[src/rtl/channel_pulse_voice_pkg.sv]
// Shared defaults and the duty-threshold helper for the pulse voice.
package channel_pulse_voice_pkg;

    localparam int unsigned PHASE_WIDTH_DEF  = 32;
    localparam int unsigned ENV_WIDTH_DEF    = 9;
    localparam int unsigned ENV_SHIFT_DEF    = 6;
    localparam int unsigned SAMPLE_WIDTH_DEF = 16;

    localparam logic [7:0] TOP_RESET = 8'hff;

    // Rounded half of top: 8'hff -> 128 (50%), 8'h3f -> 32, 8'h00 -> 0 (always low).
    function automatic logic [8:0] duty_thr(input logic [7:0] top);
        return ({1'b0, top} + 9'd1) >> 1;
    endfunction

endpackage

[src/rtl/channel_pulse_voice_accum.sv]
// Phase accumulator with wrap carry and pulse-level compare; duty changes are
// held pending and only promoted at a phase wrap (or a stalled phase) to avoid glitches.
module pulse_phase_accumulator
    import channel_pulse_voice_pkg::*;
#(
    parameter int unsigned PHASE_WIDTH = PHASE_WIDTH_DEF
) (
    input  logic                   i_clk,
    input  logic                   i_rst,
    input  logic                   i_stb,
    input  logic [7:0]             i_top,
    input  logic                   i_top_valid,
    input  logic [PHASE_WIDTH-1:0] i_phase_delta,
    output logic                   o_level,
    output logic                   o_wrap
);

    if (PHASE_WIDTH < 9) begin : g_width_check
        $error("PHASE_WIDTH must be at least 9");
    end

    logic [PHASE_WIDTH-1:0] phase_q, phase_d;
    logic [7:0]             active_q, active_d;
    logic [7:0]             pending_q, pending_d;
    logic                   dirty_q, dirty_d;
    logic                   level_q, level_d;
    logic                   wrap_q, wrap_d;
    logic [PHASE_WIDTH:0]   sum;
    logic                   promote;

    always_comb begin
        sum       = {1'b0, phase_q} + {1'b0, i_phase_delta};
        promote   = i_stb && dirty_q && (sum[PHASE_WIDTH] || (i_phase_delta == '0));
        phase_d   = phase_q;
        active_d  = active_q;
        pending_d = pending_q;
        dirty_d   = dirty_q;
        level_d   = level_q;
        wrap_d    = wrap_q;

        if (promote) begin
            active_d = pending_q;
            dirty_d  = 1'b0;
        end
        // A capture on the promotion edge re-arms dirty with the new value.
        if (i_top_valid) begin
            pending_d = i_top;
            dirty_d   = 1'b1;
        end
        if (i_stb) begin
            phase_d = sum[PHASE_WIDTH-1:0];
            wrap_d  = sum[PHASE_WIDTH];
            level_d = ({1'b0, sum[PHASE_WIDTH-1 -: 8]} < duty_thr(active_d));
        end
    end

    always_ff @(posedge i_clk) begin
        if (i_rst) begin
            phase_q   <= '0;
            active_q  <= TOP_RESET;
            pending_q <= '0;
            dirty_q   <= 1'b0;
            level_q   <= 1'b0;
            wrap_q    <= 1'b0;
        end else begin
            phase_q   <= phase_d;
            active_q  <= active_d;
            pending_q <= pending_d;
            dirty_q   <= dirty_d;
            level_q   <= level_d;
            wrap_q    <= wrap_d;
        end
    end

    assign o_level = level_q;
    assign o_wrap  = wrap_q;

endmodule

[src/rtl/channel_pulse_voice.sv]
// Pulse-wave voice: phase/level stage followed by a registered signed sample stage.
module channel_pulse_voice
    import channel_pulse_voice_pkg::*;
#(
    parameter int unsigned PHASE_WIDTH  = PHASE_WIDTH_DEF,
    parameter int unsigned ENV_WIDTH    = ENV_WIDTH_DEF,
    parameter int unsigned ENV_SHIFT    = ENV_SHIFT_DEF,
    parameter int unsigned SAMPLE_WIDTH = SAMPLE_WIDTH_DEF
) (
    input  logic                    i_clk,
    input  logic                    i_rst,
    input  logic                    i_sample_stb,
    input  logic [7:0]              i_top,
    input  logic                    i_top_valid,
    input  logic [PHASE_WIDTH-1:0]  i_phase_delta,
    input  logic [ENV_WIDTH-1:0]    i_envelope,
    output logic [SAMPLE_WIDTH-1:0] o_sample,
    output logic                    o_sample_valid,
    output logic                    o_cycle_stb
);

    if (SAMPLE_WIDTH < ENV_WIDTH + ENV_SHIFT + 1) begin : g_width_check
        $error("SAMPLE_WIDTH too narrow for ENV_WIDTH+ENV_SHIFT+1");
    end

    logic                    level;
    logic                    wrap;
    logic [ENV_WIDTH-1:0]    env_q, env_d;
    logic                    s1_valid_q, s1_valid_d;
    logic [SAMPLE_WIDTH-1:0] sample_q, sample_d;
    logic                    valid_q, valid_d;
    logic                    cyc_q, cyc_d;
    logic [SAMPLE_WIDTH-1:0] mag;

    pulse_phase_accumulator #(
        .PHASE_WIDTH (PHASE_WIDTH)
    ) u_accum (
        .i_clk         (i_clk),
        .i_rst         (i_rst),
        .i_stb         (i_sample_stb),
        .i_top         (i_top),
        .i_top_valid   (i_top_valid),
        .i_phase_delta (i_phase_delta),
        .o_level       (level),
        .o_wrap        (wrap)
    );

    always_comb begin
        env_d      = i_sample_stb ? i_envelope : env_q;
        s1_valid_d = i_sample_stb;
        mag        = SAMPLE_WIDTH'(env_q) << ENV_SHIFT;
        sample_d   = sample_q;
        valid_d    = 1'b0;
        cyc_d      = 1'b0;
        if (s1_valid_q) begin
            sample_d = level ? mag : -mag;
            valid_d  = 1'b1;
            cyc_d    = wrap;
        end
    end

    always_ff @(posedge i_clk) begin
        if (i_rst) begin
            env_q      <= '0;
            s1_valid_q <= 1'b0;
            sample_q   <= '0;
            valid_q    <= 1'b0;
            cyc_q      <= 1'b0;
        end else begin
            env_q      <= env_d;
            s1_valid_q <= s1_valid_d;
            sample_q   <= sample_d;
            valid_q    <= valid_d;
            cyc_q      <= cyc_d;
        end
    end

    assign o_sample       = sample_q;
    assign o_sample_valid = valid_q;
    assign o_cycle_stb    = cyc_q;

endmodule
[config.mk]
export PLATFORM = asap7
export DESIGN_NAME = channel_pulse_voice
export DESIGN_NICKNAME = d
export VERILOG_FILES = /design/src/rtl/channel_pulse_voice_pkg.sv /design/src/rtl/channel_pulse_voice_accum.sv /design/src/rtl/channel_pulse_voice.sv
export SDC_FILE = /design/constraint.sdc
export NUM_CORES = 1
export LEC_CHECK = 0
export ABC_CLOCK_PERIOD_IN_PS = 1605
export BUFFER_PORTS_ARGS = -buffer_cell BUFx2_ASAP7_75t_R
export CAP_MARGIN = 30
export CORE_ASPECT_RATIO = 1.4
export CORE_UTILIZATION = 55
export CORNER = TC
export CTS_CLUSTER_DIAMETER = 40
export DETAILED_ROUTE_END_ITERATION = 8
export PLACE_DENSITY = 0.73
export SETUP_SLACK_MARGIN = 20.0
export SLEW_MARGIN = 20
export SYNTH_ARGS = -nofsm -noshare
export SYNTH_HDL_FRONTEND = slang
export SYNTH_SLANG_ARGS = --single-unit
[constraint.sdc]
# times in ps, capacitances in fF
create_clock -name i_clk -period 1605 [get_ports i_clk]
set_input_delay 321 -clock i_clk [delete_from_list [all_inputs] [get_ports i_clk]]
set_output_delay 321 -clock i_clk [all_outputs]
set_load 2 [all_outputs]
Word-level counts from Yosys, hierarchy flattened:

Index checks and enable logic that the tools add are counted.

* register bits: 79
* input bits: 53
* word-level logic and storage cells: 27

* $add $sub $neg: 3
* $lt $le $gt $ge: 1
* mux-type cells: 5
* bitwise operators: 1
* reduce and logical (&&, ||, !) cells: 6

Operator list (number)
* adder 32 x 32 -> 33 bit: 1
* logical NOT 32 bit: 1
* two-way mux 16 bit: 1
* negator 15 -> 16 bit: 1
* adder 8 x 1 -> 9 bit, second input constant: 1
* < comparator 8 bit: 1
* two-way mux 8 bit: 1
* two-way mux 1 bit: 3
* logical AND 1 bit: 2
* nonzero test 2 bit: 1
* OR reduction 2 bit: 1
* logical OR 1 bit: 1
* inverter 1 bit: 1

Longest topological paths before layout:

* depth after elaboration: 6
* depth in mapped cells: 18
* mapped depth without buffers: 16

By module:

Synthesis repeated with hierarchy kept, for this count alone.

* cells, all modules: 677
* area total of the unflattened synthesis: 82.727 sq um

Modules (own cells, without submodules)
* pulse_phase_accumulator: instances 1, cells an instance 560, area each 67.505 sq um, seq. area each 14.872 sq um
* channel_pulse_voice: instances 1, cells an instance 117, area each 15.222 sq um, seq. area each 6.415 sq um

Least setup slack after synthesis:

Ideal clock, no wire load.

* path type: input to register
* from: input i_phase_delta[0]
* to: register u_accum.level_q (netlist: u_accum.o_level)
* setup time: 20.6 ps
* arrival time: 750.1 ps
* setup slack: 834.3 ps
* stages on the path: 16
* path buffers: 1
* cell sequence: AND2x2 -> FAx1 -> INVx1 -> MAJx2 -> MAJx2 -> AO21x2 -> AO211x2 -> AO211x2 -> BUFx6f -> AO221x2 -> AO211x2 -> OA21x2 -> OA21x2 -> OR3x1 -> OA31x2 -> OAI21x1

* longest elaborated chain between the ends: 6
* elaborated cells on any way between the ends: 7

RTL lines
* start, declared: line channel_pulse_voice.sv:15 `input logic [PHASE_WIDTH-1:0] i_phase_delta,`
* adder 32 x 32 -> 33 bit or logical NOT 32 bit (tied branches): line channel_pulse_voice_accum.sv:32, channel_pulse_voice_accum.sv:33
* logical OR 1 bit: line channel_pulse_voice_accum.sv:33 `promote = i_stb && dirty_q && (sum[PHASE_WIDTH] || (i_phase_delta == '0));`
* logical AND 1 bit: line channel_pulse_voice_accum.sv:33
* two-way mux 8 bit: line channel_pulse_voice_accum.sv:41 `if (promote) begin`
* adder 8 x 1 -> 9 bit: line channel_pulse_voice_pkg.sv:13 `return ({1'b0, top} + 9'd1) >> 1;`
* < comparator 8 bit *: line channel_pulse_voice_accum.sv:53 `level_d = ({1'b0, sum[PHASE_WIDTH-1 -: 8]} < duty_thr(active_d));`
* end signal, assigned: line channel_pulse_voice_accum.sv:70 `level_q <= level_d;`
* end, declared: line channel_pulse_voice_accum.sv:26 `logic level_q, level_d;`

Mark *: on every way between the ends. The rest lies on a longest branch, timed or not.
A chain may end at the register's enable or synchronous reset.

Final worst setup path:

Ends and elaborated chain as after synthesis.

==> impl_metrics.json <==
{
  "m2_usage": 0.1934,
  "synth_cells": 680,
  "hold_path_class": "register to register",
  "min_period_ps": 757.4,
  "io-pin-count": 71,
  "finalWirelength_mm": 1.606,
  "top_usage_layer": "M3",
  "clk_pin_slew_worst_paths_ps": 25,
  "worstReg2RegStart": "u_accum.phase_q[0]",
  "slew_headroom": 0.2682,
  "worstPathRequired_ps": 1656,
  "cts_tree": "done",
  "syn_avg_cell_area_um2": 0.1238,
  "ctsResizeCount": 0,
  "hold_path_depth": 1,
  "cp_top_family": "compound AO/OA/AOI/OAI gates",
  "hold_end": "u_accum.o_wrap",
  "crit_arrival_ps": 809,
  "synth.most_common_cell": "DFFHQNx1",
  "worstHoldStart": "u_accum.o_wrap",
  "drive_gt1_frac": 0.4470,
  "htreeDepth": 3,
  "synth_area_leaders": "DFFHQNx1, XNOR2x2, OA211x2",
  "setup_ws_ps": 847.6,
  "leakage_nw": 76.06,
  "critPathBufInv": 2,
  "netlist.area_leader.share": 0.2529,
  "seq_area_frac_synth": 0.2529,
  "core_region_area_um2": 149.1,
  "dp_hpwl_mm": 1.245,
  "m3_length_um": 895,
  "die_w_um": 12.46,
  "cp_slowest_cell": "AO21x1",
  "cp-start-kind": "input pin",
  "path_cells": "BUFx2 > AND2x2 > FAx1 > INVx1 > MAJx2 > MAJx2 > AO21x2 > AO211x2 > AO211x2 > NAND2x2 > AO21x1 > NOR3x2 > OA21x2 > OR3x1 > OA31x2 > OAI21x1",
  "numCtsBuffers": 9,
  "netlist.top_cell.by_area": "DFFHQNx1",
  "grt_max_degree": 68,
  "rsz0062_at_grt": "no",
  "m4WireLength_um": 113,
  "grt_pass1_wl_mm": 2.647,
  "totalNegativeSetupSlack_ps": 0,
  "antenna_left": 0,
  "die_h_um": 16.64,
  "overflow": 0,
  "use_m3": 0.2204,
  "place_ws_ps": 778.6,
  "irDropWorstVdd_uv": 937.2,
  "diodes": 0,
  "wl_per_cell_um": 1.907,
  "final_max_slew_viol_count": 0,
  "fmax_ghz": 1.320,
  "start_util": 0.5644,
  "use_m4": 0.02453,
  "hold_viol": 0,
  "ys_ff_latch": 73,
  "place.port_buffers": 64,
  "final_nets": 785,
  "num_rows": 53,
  "syn2layout_area_growth_pct": 9.129,
  "max_slew.worst_pin.slew_ps": 234.2,
  "ys_warn_count": 1,
  "setup_viol": 0,
  "syn_area_um2": 84.17,
  "cts_setup_buffers": 0,
  "endpoint_kind": "register",
  "dr.pass1.iters": 3,
  "gp_congestion": 0.5381,
  "reg2reg_depth": 16,
  "regToRegSetupSlack_ps": 1045,
  "drc": 0,
  "first_global_vias": 5885,
  "critPathMaxFanout": 11,
  "timing.hold.ws_ps": 59.20,
  "cts_num_sinks": 73,
  "path_class": "input pin to register",
  "clk_latency_ps": 65,
  "fin_crit_sh": 0.4719,
  "outcome": "finished clean",
  "ys_async_sr_fraction": 0,
  "r2r_end": "u_accum.o_level",
  "maxCapViolations": 0,
  "ys_top_cells_by_count": "DFFHQNx1, INVx1, NAND2x1",
  "dieArea_um2": 207.2,
  "cts_max_path_buffers": 2,
  "drt_iter0_markers": 163,
  "finalClockSkew_ps": 5.123,
  "drt-m2-wl_um": 550,
  "p_per_area_mw_per_mm2": 2033,
  "gr-usage-all-layers": 0.09631,
  "cts-root-buf": "BUFx4",
  "viasPerCell": 7.198,
  "num_vias": 6061,
  "ys_types": 46,
  "ys.flop_type": "DFFHQNx1",
  "hold_buffers": 0,
  "slowest_delay_ps": 52
}
state kept, by name (all words and copies together), names as in the netlist:
name / flops
u_accum.phase_q: 32
o_sample: 10
env_q: 9
u_accum.active_q: 8
u_accum.pending_q: 8
o_cycle_stb: 1
o_sample_valid: 1
s1_valid_q: 1
u_accum.dirty_q: 1
u_accum.o_level: 1
u_accum.o_wrap: 1
metal layers:
layer  share of wire  up-vias
M5             0.029        0
M1                 -     2462
M4             0.070       50
M2              0.34     3310
M7                 0        -
M3              0.56      239
M6                 0        0
how the worst max path moves through the flow:
stage	slack [ps]	to	depth (start not counted)	startpoint
floorplan	834	u_accum.o_level	16	i_phase_delta[0]
global placement	789	u_accum.o_level	16	i_phase_delta[0]
detailed placement	779	u_accum.o_level	16	i_phase_delta[0]
CTS	851	u_accum.o_level	16	i_phase_delta[0]
global route	838	u_accum.o_level	16	i_phase_delta[0]
finish	848	u_accum.o_level	16	i_phase_delta[0]
cell usage in the layout (no fill, tap or decap), types with 13 or more instances in the layout:
cell and count:
OR3x1 19, NOR2x1 14, AOI21x1 24, AND3x1 46, NAND2x1 63, OA211x2 49
DFFHQNx1 73, INVx1 66, OA21x2 36, XOR2x2 20, OR2x2 13, AO21x1 31
XNOR2x2 41, BUFx2 64, AND2x2 52
metrics by stage:
step	utilization	instances	area [um^2]	total power, W
after floorplan	-	685	84.39	0.0001408
after global placement	0.6030	826	89.93	0.0001497
after detailed placement	0.6030	826	89.93	0.0001509
after CTS	0.6159	842	91.85	0.0001869
after global routing	0.6159	842	91.85	0.0001928
final	0.6159	842	91.85	0.0001868
power breakdown:
group          switching (W)  internal (W)
clock              0.0000228     0.0000150
combinational      0.0000388     0.0000436
sequential        0.00000578     0.0000607
total              0.0000674      0.000119
final cells by class:
| class | count | area (um^2) |
|---|---|---|
| Clock buffer | 10 | 1.123 |
| Clock inverter | 6 | 0.8019 |
| Fill cell | 854 | 57.28 |
| Inverter | 67 | 2.945 |
| Multi-Input combinational cell | 508 | 57.50 |
| Sequential cell | 73 | 21.29 |
| Tap cell | 106 | 3.091 |
| Tie cell | 6 | 0.2624 |
| Timing Repair Buffer | 66 | 4.841 |
cells by family after synthesis:
group / Yosys count / share of synthesized area
fa+ha+maj: 11 / 0.01801
compound gates: 195 / 0.2796
xor+xnor: 65 / 0.1245
other cells: 1 / 0.0005197
buf+inv: 98 / 0.06340
flops: 73 / 0.2529
simple gates: 237 / 0.2610
worst reg2reg max path, stage by stage (launching register included):
cell,delay [ps]
DFFHQNx1,65
INVx1,15
AND2x2,24
FAx1,29
INVx1,18
MAJx2,30
MAJx2,32
AO21x2,32
AO211x2,37
AO211x2,45
NAND2x2,37
AO21x1,53
NOR3x2,35
OA21x2,30
OR3x1,28
OA31x2,25
OAI21x1,12
Note: power is estimated with default switching activity, not from simulation.
